File: config.mk
export PLATFORM = asap7
export DESIGN_NAME = sat_engine_ctrl
export DESIGN_NICKNAME = d
export VERILOG_FILES = /design/src/rtl/sat_engine_ctrl.sv
export SDC_FILE = /design/constraint.sdc
export NUM_CORES = 1
export LEC_CHECK = 0
export BUFFER_PORTS_ARGS = -buffer_cell BUFx3_ASAP7_75t_R
export CAP_MARGIN = 20
export CELL_PAD_IN_SITES_DETAIL_PLACEMENT = 1
export CELL_PAD_IN_SITES_GLOBAL_PLACEMENT = 2
export CORE_UTILIZATION = 32
export CORNER = TC
export CTS_CLUSTER_DIAMETER = 40
export DETAILED_ROUTE_END_ITERATION = 8
export GPL_ROUTABILITY_DRIVEN = 1
export HOLD_SLACK_MARGIN = 5.0
export MAX_ROUTING_LAYER = M5
export PLACE_DENSITY_LB_ADDON = 0.1
export SKIP_LAST_GASP = 1
export SYNTH_ARGS = -nofsm -noshare
export SYNTH_HDL_FRONTEND = slang
export SYNTH_SLANG_ARGS = --single-unit
File: constraint.sdc
# times in ps, capacitances in fF
create_clock -name clk -period 390 [get_ports clk]
set_input_delay 19.5 -clock clk [delete_from_list [all_inputs] [get_ports clk]]
set_output_delay 19.5 -clock clk [all_outputs]
set_load 5 [all_outputs]
File: src/rtl/sat_engine_ctrl.sv
// sat_engine_ctrl: initiator-side sequencer for the sat engine state list (load, propagate, decide/imply/analyze/backtrack loop)
// Ports: clk/rst (sync, active-high); start_core_i, cur_bin_num_i, base_lvl_i start a run;
//   load_lvl_en_o/load_lvl_o, base_lvl_en_o/base_lvl_o load the latched base level;
//   start_decision_o/done_decision_i/decision_none_i, apply_imply_o/done_imply_i/find_conflict_i,
//   apply_analyze_o/done_analyze_i/bkt_bin_i/bkt_lvl_i, apply_bkt_cur_bin_o/done_bkt_cur_bin_i are the state list handshakes;
//   done_core_o, result_o (0 none, 1 SAT, 2 UNSAT, 3 other bin), bkt_bin_o, bkt_lvl_o, num_decisions_o, num_conflicts_o, error_o report the run.
// Optional: define SAT_CTRL_WATCHDOG_EN to abort a run when a done_* does not arrive within WATCHDOG_CYCLES.
module sat_engine_ctrl #(
   parameter int WIDTH_LVL    = 16,
   parameter int WIDTH_BIN_ID = 10,
   parameter int WIDTH_CNT    = 16
`ifdef SAT_CTRL_WATCHDOG_EN
  ,parameter int WATCHDOG_CYCLES = 1024
`endif
) (
   input  logic                    clk,
   input  logic                    rst,
   input  logic                    start_core_i,
   input  logic [WIDTH_BIN_ID-1:0] cur_bin_num_i,
   input  logic [WIDTH_LVL-1:0]    base_lvl_i,
   output logic                    load_lvl_en_o,
   output logic [WIDTH_LVL-1:0]    load_lvl_o,
   output logic                    base_lvl_en_o,
   output logic [WIDTH_LVL-1:0]    base_lvl_o,
   output logic                    start_decision_o,
   input  logic                    done_decision_i,
   input  logic                    decision_none_i,
   output logic                    apply_imply_o,
   input  logic                    done_imply_i,
   input  logic                    find_conflict_i,
   output logic                    apply_analyze_o,
   input  logic                    done_analyze_i,
   input  logic [WIDTH_BIN_ID-1:0] bkt_bin_i,
   input  logic [WIDTH_LVL-1:0]    bkt_lvl_i,
   output logic                    apply_bkt_cur_bin_o,
   input  logic                    done_bkt_cur_bin_i,
   output logic                    done_core_o,
   output logic [1:0]              result_o,
   output logic [WIDTH_BIN_ID-1:0] bkt_bin_o,
   output logic [WIDTH_LVL-1:0]    bkt_lvl_o,
   output logic [WIDTH_CNT-1:0]    num_decisions_o,
   output logic [WIDTH_CNT-1:0]    num_conflicts_o,
   output logic                    error_o
);
   localparam logic [2:0] S_IDLE = 3'd0, S_LOAD = 3'd1, S_DECIDE = 3'd2, S_IMPLY = 3'd3,
                          S_ANALYZE = 3'd4, S_ANA_REL = 3'd5, S_BKT = 3'd6, S_FINISH = 3'd7;
   localparam logic [1:0] RES_SAT = 2'd1, RES_UNSAT = 2'd2, RES_OTHER = 2'd3;
   logic [2:0] r_state;
   logic       w_timeout;
   assign load_lvl_o = base_lvl_o;
`ifdef SAT_CTRL_WATCHDOG_EN
   localparam int WW = $clog2(WATCHDOG_CYCLES + 1);
   logic [WW-1:0] r_wd;
   logic          w_wait;
   // Any matching done_* ends the wait, so clearing while not waiting equals clearing on entry to the next wait state.
   assign w_wait = (r_state == S_DECIDE && !done_decision_i) || (r_state == S_IMPLY && !done_imply_i) ||
                   (r_state == S_ANALYZE && !done_analyze_i) || (r_state == S_BKT && !done_bkt_cur_bin_i);
   assign w_timeout = w_wait && r_wd == WW'(WATCHDOG_CYCLES - 1);
   always_ff @(posedge clk)
      r_wd <= (rst || !w_wait) ? '0 : r_wd + 1'b1;
`else
   assign w_timeout = 1'b0;
`endif
   always_ff @(posedge clk) begin
      if (rst) begin
         r_state             <= S_IDLE;
         load_lvl_en_o       <= 1'b0;
         base_lvl_en_o       <= 1'b0;
         base_lvl_o          <= '0;
         start_decision_o    <= 1'b0;
         apply_imply_o       <= 1'b0;
         apply_analyze_o     <= 1'b0;
         apply_bkt_cur_bin_o <= 1'b0;
         done_core_o         <= 1'b0;
         result_o            <= '0;
         bkt_bin_o           <= '0;
         bkt_lvl_o           <= '0;
         num_decisions_o     <= '0;
         num_conflicts_o     <= '0;
         error_o             <= 1'b0;
      end else begin
         load_lvl_en_o    <= 1'b0;
         base_lvl_en_o    <= 1'b0;
         start_decision_o <= 1'b0;
         done_core_o      <= 1'b0;
         if (w_timeout) begin
            apply_imply_o       <= 1'b0;
            apply_analyze_o     <= 1'b0;
            apply_bkt_cur_bin_o <= 1'b0;
            error_o             <= 1'b1;
            result_o            <= '0;
            done_core_o         <= 1'b1;
            r_state             <= S_FINISH;
         end else begin
            case (r_state)
               S_IDLE: if (start_core_i) begin
                  base_lvl_o      <= base_lvl_i;
                  num_decisions_o <= '0;
                  num_conflicts_o <= '0;
                  result_o        <= '0;
                  error_o         <= 1'b0;
                  bkt_bin_o       <= '0;
                  bkt_lvl_o       <= '0;
                  load_lvl_en_o   <= 1'b1;
                  base_lvl_en_o   <= 1'b1;
                  r_state         <= S_LOAD;
               end
               S_LOAD: begin
                  apply_imply_o <= 1'b1;
                  r_state       <= S_IMPLY;
               end
               S_DECIDE: if (done_decision_i) begin
                  if (decision_none_i) begin
                     result_o    <= RES_SAT;
                     done_core_o <= 1'b1;
                     r_state     <= S_FINISH;
                  end else begin
                     num_decisions_o <= num_decisions_o + {{(WIDTH_CNT-1){1'b0}}, ~&num_decisions_o};
                     apply_imply_o   <= 1'b1;
                     r_state         <= S_IMPLY;
                  end
               end
               S_IMPLY: if (done_imply_i) begin
                  apply_imply_o <= 1'b0;
                  if (find_conflict_i) begin
                     num_conflicts_o <= num_conflicts_o + {{(WIDTH_CNT-1){1'b0}}, ~&num_conflicts_o};
                     apply_analyze_o <= 1'b1;
                     r_state         <= S_ANALYZE;
                  end else begin
                     start_decision_o <= 1'b1;
                     r_state          <= S_DECIDE;
                  end
               end
               S_ANALYZE: if (done_analyze_i) begin
                  apply_analyze_o <= 1'b0;
                  bkt_bin_o       <= bkt_bin_i;
                  bkt_lvl_o       <= bkt_lvl_i;
                  r_state         <= S_ANA_REL;
               end
               S_ANA_REL: begin
                  // Level 0 means nothing left to undo, so UNSAT outranks a foreign target bin.
                  if (bkt_lvl_o == '0 || bkt_bin_o != cur_bin_num_i) begin
                     result_o    <= (bkt_lvl_o == '0) ? RES_UNSAT : RES_OTHER;
                     done_core_o <= 1'b1;
                     r_state     <= S_FINISH;
                  end else begin
                     apply_bkt_cur_bin_o <= 1'b1;
                     r_state             <= S_BKT;
                  end
               end
               S_BKT: if (done_bkt_cur_bin_i) begin
                  apply_bkt_cur_bin_o <= 1'b0;
                  apply_imply_o       <= 1'b1;
                  r_state             <= S_IMPLY;
               end
               default: r_state <= S_IDLE;
            endcase
         end
      end
   end
endmodule

==> results.json, run 1 <==
{
  "cts_buffers": 9,
  "worstMarginPinSlew_ps": 156,
  "critPathMaxFanout": 26,
  "cp_num_cells": 5,
  "ios": 161,
  "combPwrFrac": 0.304,
  "synth_ff_type": "DFFHQNx1",
  "startpoint": "r_state[0]$_SDFFE_PP0P_",
  "ys_ff_latch": 85,
  "critPathCaptureType": "flip-flop",
  "peakVddDrop_mv": 2.29,
  "nNetsFinal": 758,
  "yosysSeqAreaShare": 0.405,
  "crit_type": "flip-flop to flip-flop",
  "reg2reg_from": "r_state[0]$_SDFFE_PP0P_",
  "power.internal_mw": 0.525,
  "netlist_area_um2": 61.2,
  "grt_pass1_vias": 5106,
  "start_util": 0.329,
  "final.period_utilization": 0.881,
  "syn2layout_area_growth_pct": 36.2,
  "syn-num-nets": 550,
  "dpl.hpwl_mm": 1.11,
  "drive_above_1_share": 0.521,
  "finClkSkew_ps": 4.84,
  "crit_arrival_ps": 398,
  "placed_area_um2": 75.2,
  "die_h_um": 15.8,
  "detail-route-antenna-nets": 0,
  "outcome": "complete, no violations",
  "synth_cells": 489,
  "routed_wl_mm": 1.55,
  "mostFrequentLayoutCells": "166 x BUFx3, 90 x INVx1, 85 x DFFHQNx1",
  "power_frac_clock": 0.304,
  "setup_viol": 0,
  "hold_violations": 0,
  "gp_congestion": 0.581,
  "cts.sinks": 85,
  "cts_setup_buffers": 0,
  "crit_path_start_kind": "flip-flop",
  "grt_remaining_overflow": 0,
  "crit_slowest_cell": "DFFHQNx1",
  "diodes": 0,
  "first_pass_iters": 3,
  "cp_common_cell": "NOR2x1",
  "vias_per_cell": 6.24,
  "insertion_delay_ps": 65,
  "final_max_slew_viol_count": 0,
  "grt_max_degree": 52,
  "ys_async_sr_fraction": 0,
  "required_ps": 444,
  "core.rowCount": 50,
  "fmax_ghz": 2.91,
  "timing.slew.headroom": 0.514,
  "max_cap_viol_count": 0,
  "synth_area_per_cell_um2": 0.125,
  "drtIter0Drc": 77,
  "grt_usage": 0.0988,
  "wl_per_cell_um": 1.93,
  "p_sw_frac": 0.310,
  "grt_pass1_wl_mm": 2.44,
  "crit_path_cell_trace": "NAND2x1 -> NOR2x1 -> NOR2x1 -> AO22x1 -> AND2x2",
  "timing.final.crit_period_ps": 344,
  "synthDistinctLibCells": 39,
  "min_path_type": "input port to flip-flop",
  "finalSetupTns_ps": 0,
  "p_seq_frac": 0.392,
  "cts_tree": "built",
  "cts_root_buf": "BUFx4",
  "clockBufferDepth": 2,
  "core_um2": 186,
  "mostFrequentLayoutCell": "BUFx3",
  "clk_pin_slew_ps": 26,
  "p_switching_mw": 0.236,
  "worstHoldPathCells": 4,
  "ys_warn_count": 1,
  "fin_hold_ws_ps": 7.59,
  "drcViolationCount": 0,
  "critPathMaxStageDelay_ps": 91,
  "vias": 5003,
  "cp_top_family": "simple AND/OR/NAND/NOR gates",
  "critPathBufInv": 0,
  "r2r_slack_ps": 46,
  "p_per_area_mw_per_mm2": 9140,
  "dieWidth_um": 15.8,
  "r2r.worst_path.cells": 5,
  "cts.htree.levels": 3,
  "rsz0062_at_grt": "no",
  "min_from": "find_conflict_i",
  "numPortBuffers": 159,
  "post-route-cell-area_um2": 83.4,
  "p_leak_nw": 86.5,
  "fp.dieArea_um2": 251
}
[routing by layer]
metal / routed length (um) / track usage / vias to the layer above
M2: 662 / 0.169 / 2641
M4: 132 / 0.0315 / 85
M1: - / - / 2027
M7: 0 / - / -
M5: 85 / 0.0339 / 0
M6: 0 / - / 0
M3: 667 / 0.139 / 250
[sequential cells by signal, indices dropped and copies added, names as in the netlist]
register / flops
r_state: 3
base_lvl_o: 16
apply_analyze_o: 1
start_decision_o: 1
apply_bkt_cur_bin_o: 1
apply_imply_o: 1
bkt_bin_o: 10
num_decisions_o: 16
result_o: 2
bkt_lvl_o: 16
base_lvl_en_o: 1
done_core_o: 1
num_conflicts_o: 16
[worst register-to-register path: stages (launching register included)]
cell and delay, ps:
DFFHQNx1 91, NAND2x1 67, NOR2x1 33, NOR2x1 77
AO22x1 45, AND2x2 21
[path summary, 6_finish.rpt]
check,endpoint
min reg2reg,num_conflicts_o[15]$_SDFFE_PP0P_
max,bkt_lvl_o[9]$_SDFFE_PP0P_
max reg2reg,bkt_lvl_o[9]$_SDFFE_PP0P_
min,apply_analyze_o$_SDFFE_PP0P_
[metrics by stage]
stage	worst slack (ps)	std cells	utilization	total power, mW
after floorplan	99.9	489	-	0.475
after global placement	52.8	711	0.404	0.530
after detailed placement	45.1	711	0.404	0.531
after CTS	45.0	801	0.448	0.768
after global routing	25.7	802	0.449	0.785
final	46.2	802	0.449	0.762
[synth_stat cells, types with 3 or more instances]
| library cell | instances | share of area |
|---|---|---|
| AND2x2 | 39 | 0.056 |
| AND3x1 | 19 | 0.027 |
| AND4x1 | 4 | 0.0067 |
| AND5x1 | 3 | 0.0057 |
| AO21x1 | 7 | 0.010 |
| AO22x1 | 27 | 0.058 |
| AO32x1 | 3 | 0.0057 |
| AOI211x1 | 3 | 0.0086 |
| AOI21x1 | 9 | 0.017 |
| BUFx2 | 39 | 0.046 |
| BUFx6f | 3 | 0.0071 |
| DFFHQNx1 | 85 | 0.40 |
| INVx1 | 90 | 0.064 |
| NAND2x1 | 10 | 0.014 |
| NOR2x1 | 7 | 0.010 |
| OA211x2 | 30 | 0.057 |
| OA21x2 | 8 | 0.013 |
| OAI21x1 | 19 | 0.036 |
| OR2x2 | 8 | 0.011 |
| OR3x1 | 36 | 0.051 |
| OR4x1 | 5 | 0.0083 |
| OR5x1 | 3 | 0.0057 |
| XNOR2x2 | 9 | 0.024 |
| XOR2x2 | 4 | 0.010 |
[power by group through the flow]
stage / clock [mW] / sequential (mW) / combinational, mW
after global routing: 0.242 / 0.299 / 0.243
after floorplan: 0 / 0.304 / 0.170
final: 0.232 / 0.298 / 0.232
after CTS: 0.235 / 0.298 / 0.234
after detailed placement: 0 / 0.310 / 0.221
after global placement: 0 / 0.310 / 0.220
[cell families after synthesis]
family | share of synthesized area
flip-flops | 0.405
other | 0.000715
XOR/XNOR | 0.0398
AND/OR/NAND/NOR | 0.217
buffers and inverters | 0.121
AO/OA/AOI/OAI | 0.217
[final cells by class]
class,count,area (um2)
Timing Repair Buffer,241,20.0
Inverter,90,3.94
Multi-Input combinational cell,269,29.0
Fill cell,1280,103
Clock inverter,1,0.102
Tap cell,100,2.92
Tie cell,1,0.0437
Sequential cell,85,24.8
Clock buffer,15,2.62
[repair_timing]
action / CTS / global route
hold endpoints to repair: 49 / 1
gates resized for setup: 0 / 0
hold buffers: 74 / 1
Note: power is estimated with default switching activity, not from simulation.
==> inputs of run 2 (changes only) <==
--- a/config.mk
+++ b/config.mk
@@ -5,6 +5,7 @@
 export SDC_FILE = /design/constraint.sdc
 export NUM_CORES = 1
 export LEC_CHECK = 0
+export ABC_AREA = 1
 export BUFFER_PORTS_ARGS = -buffer_cell BUFx3_ASAP7_75t_R
 export CAP_MARGIN = 20
 export CELL_PAD_IN_SITES_DETAIL_PLACEMENT = 1
==> constraint.sdc (replaced) <==
# times in ps, capacitances in fF
create_clock -name clk -period 370 [get_ports clk]
set_input_delay 18.5 -clock clk [delete_from_list [all_inputs] [get_ports clk]]
set_output_delay 18.5 -clock clk [all_outputs]
set_load 5 [all_outputs]
==> results.json, run 2 <==
{
  "cts_tree": "built",
  "detail-route-antenna-nets": 0,
  "p_per_area_mw_per_mm2": 9970,
  "core.rowCount": 53,
  "grt_remaining_overflow": 0,
  "ys_warn_count": 1,
  "mostFrequentLayoutCell": "BUFx3",
  "synthDistinctLibCells": 35,
  "fp.dieArea_um2": 275,
  "r2r_slack_ps": 48,
  "die_h_um": 16.6,
  "drcViolationCount": 0,
  "clockBufferDepth": 2,
  "drt-m2-wl_um": 660,
  "numPortBuffers": 159,
  "clk_pin_slew_ps": 29,
  "crit_slowest_cell": "DFFHQNx1",
  "post-route-cell-area_um2": 93.7,
  "yosysMostFrequentCell": "INVx1",
  "ys_async_sr_fraction": 0,
  "crit_path_cell_trace": "INVx3 -> NAND3x1 -> NOR2x1 -> AOI21x1 -> AND2x4 -> NAND2x1 -> NAND2x1 -> AND3x2",
  "synth_top_area_share": 0.365,
  "gp_congestion": 0.615,
  "crit_type": "flip-flop to flip-flop",
  "placed_area_um2": 83.0,
  "ys_ff_latch": 85,
  "mostFrequentLayoutCells": "166 x BUFx3, 114 x BUFx2, 110 x INVx1",
  "synth_common_cells": "110 x INVx1, 85 x DFFHQNx1, 53 x NAND2x1, 48 x NOR2x1",
  "r2r_end": "num_conflicts_o[3]$_SDFFE_PP0P_",
  "crit_path_start_kind": "flip-flop",
  "critPathMaxFanout": 7,
  "routed_wl_mm": 1.67,
  "r2r.worst_path.cells": 8,
  "crit_arrival_ps": 375,
  "cts_resized": 0,
  "rsz0062_at_grt": "no",
  "critPathCaptureType": "flip-flop",
  "ys_top_cells_by_area": "DFFHQNx1 36%, AO22x1 8.3%, INVx1 7.1%",
  "syn2layout_area_growth_pct": 37.8,
  "reg2reg_from": "num_conflicts_o[6]$_SDFFE_PP0P_",
  "dp.cells": 796,
  "required_ps": 423,
  "core_um2": 208,
  "dieWidth_um": 16.6,
  "grt_pass1_vias": 5650,
  "timing.slew.headroom": 0.660,
  "peakVddDrop_mv": 2.42,
  "startpoint": "num_conflicts_o[6]$_SDFFE_PP0P_",
  "p_total_mw": 0.934,
  "ctsHoldBuffers": 114,
  "yosysSeqAreaShare": 0.365,
  "fmax_ghz": 3.11,
  "cp_common_cell": "NAND2x1",
  "ios": 161,
  "critPathMaxStageDelay_ps": 82,
  "final_max_slew_viol_count": 0,
  "synth_ff_type": "DFFHQNx1",
  "timing.final.crit_period_ps": 322,
  "grt_max_degree": 35,
  "cts.sinks": 85,
  "m3WireLength_um": 811,
  "grt_pass1_wl_mm": 2.74,
  "post-route-util": 0.451,
  "worstMarginPinSlew_ps": 109,
  "hold_violations": 0,
  "max_cap_viol_count": 0,
  "finClkSkew_ps": 5.19,
  "vias_per_cell": 5.74,
  "dpl.hpwl_mm": 1.27,
  "synth_cells": 558,
  "wl_m4_um": 127,
  "wl_per_cell_um": 1.80,
  "synth_area_per_cell_um2": 0.122,
  "finalSetupTns_ps": 0,
  "start_util": 0.327,
  "netlist_area_um2": 68.0,
  "cts.htree.levels": 3,
  "drtIter0Drc": 76,
  "diodes": 0,
  "final.period_utilization": 0.870,
  "synth.largest_area_cell": "DFFHQNx1",
  "p_leak_nw": 90.9,
  "min_path_type": "input port to flip-flop",
  "vias": 5313,
  "syn-num-nets": 619,
  "critPathCapture": "num_conflicts_o[3]$_SDFFE_PP0P_",
  "cts_setup_buffers": 0,
  "drive_above_1_share": 0.461,
  "setup_viol": 0,
  "cts_buffers": 9,
  "first_pass_iters": 3,
  "instances_no_fill": 926,
  "insertion_delay_ps": 66,
  "cts_root_buf": "BUFx4",
  "grt_usage": 0.0997,
  "nNetsFinal": 876,
  "outcome": "complete, no violations"
}
==> run 2: cell types whose count changed in the layout (fill, tap and decap cells not counted), sizes merged, moves of 9 or more <==
cell and delta:
AO22 +16, AOI21 +9, BUF +39, INV +26, NAND2 +46, NAND3 +12, NOR2 +45, NOR3 +9
OA211 -28, OR2 -10, OR3 -33, XNOR2 -9
==> run 2: kinds of logic (layout without fill, tap and decap cells) <==
logic type             after synthesis  count (layout)  share of synthesized area
XOR/XNOR                            10              10                     0.0236
other                                1               1                   0.000644
flip-flops                          85              85                      0.365
AND/OR/NAND/NOR                    205             205                      0.303
AO/OA/AOI/OAI                      107             107                      0.193
buffers and inverters              150             412                      0.115
==> run 2: metrics by stage <==
stage | setup WS (ps) | hold WS (ps)
after floorplan | 54.6 | 27.6
after global routing | 36.8 | 5.09
after detailed placement | 51.9 | 40.9
after CTS | 50.0 | 5.04
after global placement | 57.4 | 40.0
final | 48.0 | 7.62
==> run 2: power breakdown <==
group	total [mW]	switching [mW]	internal, mW
Combinational	0.383	0.223	0.160
Clock	0.216	0.0980	0.118
Sequential	0.334	0.0168	0.317
Total	0.934	0.338	0.596
==> run 2: worst max-delay path, delay by kind of cell (launching register included) <==
family	cells	cell delay, ps
compound gates	1	59
buf+inv	1	17
simple gates	6	149
flops	1	82
==> run 2: layer usage <==
layer | global-route usage | vias up | part of all wire
M1 | - | 2257 | -
M2 | 0.158 | 2745 | 0.40
M3 | 0.157 | 233 | 0.49
M4 | 0.0302 | 78 | 0.076
M5 | 0.0290 | 0 | 0.041
M6 | - | 0 | 0
M7 | - | - | 0
==> run 2: final cells by class <==
cell class	instances	area [um2]
Fill cell	1452	114
Multi-Input combinational cell	322	35.3
Sequential cell	85	24.8
Timing Repair Buffer	281	23.0
Inverter	115	5.12
Tap cell	106	3.09
Clock buffer	14	2.17
Clock inverter	2	0.175
Tie cell	1	0.0437
==> run 2: worst min path at each step <==
stage	start	cells after the start	slack, ps	endpoint
6_report	rst	4	8	result_o[1]$_SDFFE_PP0P_
3_3_place_gp	rst	2	40	num_decisions_o[0]$_SDFFE_PP0P_
4_1_cts	rst	4	5	result_o[1]$_SDFFE_PP0P_
2_1_floorplan	base_lvl_i[0]	1	28	base_lvl_o[0]$_SDFFE_PP0P_
3_5_place_dp	rst	2	41	num_decisions_o[0]$_SDFFE_PP0P_
5_1_grt	rst	4	5	result_o[1]$_SDFFE_PP0P_
==> inputs of run 3 (changes only) <==
--- a/config.mk
+++ b/config.mk
@@ -18,7 +18,9 @@
 export HOLD_SLACK_MARGIN = 5.0
 export MAX_ROUTING_LAYER = M5
 export PLACE_DENSITY_LB_ADDON = 0.1
+export RECOVER_POWER = 50
 export SKIP_LAST_GASP = 1
+export SLEW_MARGIN = 20
 export SYNTH_ARGS = -nofsm -noshare
 export SYNTH_HDL_FRONTEND = slang
 export SYNTH_SLANG_ARGS = --single-unit
==> results.json, run 3 (synthesis gave the netlist of run 2 again) <==
{
  "r2r_slack_ps": 43,
  "worstMarginPinSlew_ps": 109,
  "grt_pass1_wl_mm": 2.74,
  "core.rowCount": 53,
  "timing.slew.headroom": 0.660,
  "p_leak_nw": 85.3,
  "topRoutingLayerUsed": "M5",
  "cts_resized": 0,
  "ctsHoldBuffers": 114,
  "p_seq_frac": 0.363,
  "finClkSkew_ps": 5.18,
  "dpl.hpwl_mm": 1.27,
  "required_ps": 423,
  "mostFrequentLayoutCells": "204 x BUFx2, 112 x INVx1, 85 x DFFHQNx1",
  "start_util": 0.327,
  "ios": 161,
  "first_pass_iters": 3,
  "power.internal_mw": 0.584,
  "critPathMaxStageDelay_ps": 64,
  "hold_violations": 0,
  "setup_viol": 0,
  "peakVddDrop_mv": 2.42,
  "insertion_delay_ps": 66,
  "reg2reg_from": "num_conflicts_o[9]$_SDFFE_PP0P_",
  "crit_path_cell_trace": "INVx1 -> NAND3x1 -> NOR2x1 -> AOI21x1 -> AND2x4 -> NAND2x1 -> NAND2x1 -> AND3x2",
  "outcome": "complete, no violations",
  "cts_root_buf": "BUFx4",
  "p_total_mw": 0.921,
  "crit_path_start_kind": "flip-flop",
  "p_switching_mw": 0.337,
  "cts_buffers": 9,
  "p_per_area_mw_per_mm2": 9980,
  "crit_arrival_ps": 379,
  "wl_per_cell_um": 1.81,
  "diodes": 0,
  "timing.final.crit_period_ps": 327,
  "crit_slowest_cell": "DFFHQNx1",
  "gp_congestion": 0.615,
  "grt_max_degree": 35,
  "grt_pass1_vias": 5650,
  "cts.sinks": 85,
  "p_sw_frac": 0.365,
  "die_h_um": 16.6,
  "syn2layout_area_growth_pct": 35.9,
  "drtIter0Drc": 66,
  "cts_tree": "built",
  "drive_above_1_share": 0.459,
  "cts.htree.levels": 3,
  "cp_top_family": "simple AND/OR/NAND/NOR gates",
  "nNetsFinal": 876,
  "max_cap_viol_count": 0,
  "grt_remaining_overflow": 0,
  "vias": 5340,
  "cp_common_cell": "NAND2x1",
  "finalSetupTns_ps": 0,
  "power_frac_clock": 0.235,
  "cts_setup_buffers": 0,
  "final.period_utilization": 0.883,
  "fmax_ghz": 3.06,
  "dieWidth_um": 16.6,
  "numPortBuffers": 159,
  "min_path_type": "input port to flip-flop",
  "clockBufferDepth": 2,
  "routed_wl_mm": 1.67,
  "clk_pin_slew_ps": 29,
  "r2r_end": "num_conflicts_o[3]$_SDFFE_PP0P_",
  "core_um2": 208,
  "min_from": "rst",
  "drt-m2-wl_um": 661,
  "m3WireLength_um": 820,
  "vias_per_cell": 5.77,
  "detail-route-antenna-nets": 0,
  "combPwrFrac": 0.402,
  "final_max_slew_viol_count": 0,
  "r2r.worst_path.cells": 8,
  "critPathCaptureType": "flip-flop",
  "fp.dieArea_um2": 275,
  "crit_type": "flip-flop to flip-flop",
  "critPathBufInv": 1,
  "grt_usage": 0.0997,
  "mostFrequentLayoutCell": "BUFx2",
  "holdPathEnd": "result_o[1]$_SDFFE_PP0P_",
  "critPathMaxFanout": 7,
  "wl_m4_um": 129,
  "rsz0062_at_grt": "no",
  "drcViolationCount": 0,
  "worstHoldPathCells": 4,
  "fillers": 1496
}
[run 3: cell types whose count changed in the layout (fill, tap and decap cells not counted)]
cell   change
INVx1      +2
BUFx3     -90
INVx2      -2
BUFx2     +90
[run 3: worst max-delay path by stage]
stage	startpoint	to	slack [ps]	cells after the start
floorplan	num_conflicts_o[6]$_SDFFE_PP0P_	num_conflicts_o[3]$_SDFFE_PP0P_	55	8
global placement	num_conflicts_o[6]$_SDFFE_PP0P_	num_conflicts_o[3]$_SDFFE_PP0P_	57	8
detailed placement	num_conflicts_o[6]$_SDFFE_PP0P_	num_conflicts_o[3]$_SDFFE_PP0P_	52	8
CTS	num_conflicts_o[6]$_SDFFE_PP0P_	num_conflicts_o[3]$_SDFFE_PP0P_	50	8
global route	num_conflicts_o[9]$_SDFFE_PP0P_	num_conflicts_o[3]$_SDFFE_PP0P_	30	8
finish	num_conflicts_o[9]$_SDFFE_PP0P_	num_conflicts_o[3]$_SDFFE_PP0P_	43	8
[run 3: stage by stage]
| step | cells | hold slack (ps) | util | worst slack [ps] | instance area (um2) |
|---|---|---|---|---|---|
| floorplan | 558 | 27.6 | - | 54.6 | 68.0 |
| global placement | 796 | 40.0 | 0.399 | 57.4 | 83.0 |
| detailed placement | 796 | 40.9 | 0.399 | 51.9 | 83.0 |
| CTS | 926 | 5.04 | 0.451 | 50.0 | 93.7 |
| global route | 926 | 5.09 | 0.444 | 30.3 | 92.3 |
| finish | 926 | 8.05 | 0.444 | 43.4 | 92.3 |
[run 3: power by group through the flow]
stage	Sequential [mW]	Clock [mW]	Combinational [mW]
5_1_grt	0.336	0.229	0.390
2_1_floorplan	0.341	0	0.281
6_report	0.334	0.216	0.370
3_5_place_dp	0.347	0	0.354
4_1_cts	0.334	0.222	0.387
3_3_place_gp	0.347	0	0.352
[run 3: layout make-up]
class                   count  area, um2  area share
clock buffers              14       2.17      0.0235
clock inverters             2      0.175     0.00190
inverters                 115       5.09      0.0551
multi-input cells         322       35.3       0.382
flip-flops and latches     85       24.8       0.268
well taps                 106       3.09      0.0335
tie cells                   1     0.0437    0.000474
repair buffers            281       21.7       0.235
[run 3: per-layer routing]
layer / vias to the layer above / global-route usage
M2: 2763 / 0.158
M6: 0 / -
M5: 0 / 0.0290
M4: 78 / 0.0302
M7: - / -
M1: 2257 / -
M3: 242 / 0.157
[run 3: worst reg2reg max path: cells and delay by family, from the launching register on]
kind / cells / stage delay, ps
AND/OR/NAND/NOR: 6 / 162
flip-flops: 1 / 64
AO/OA/AOI/OAI: 1 / 59
buffers and inverters: 1 / 29
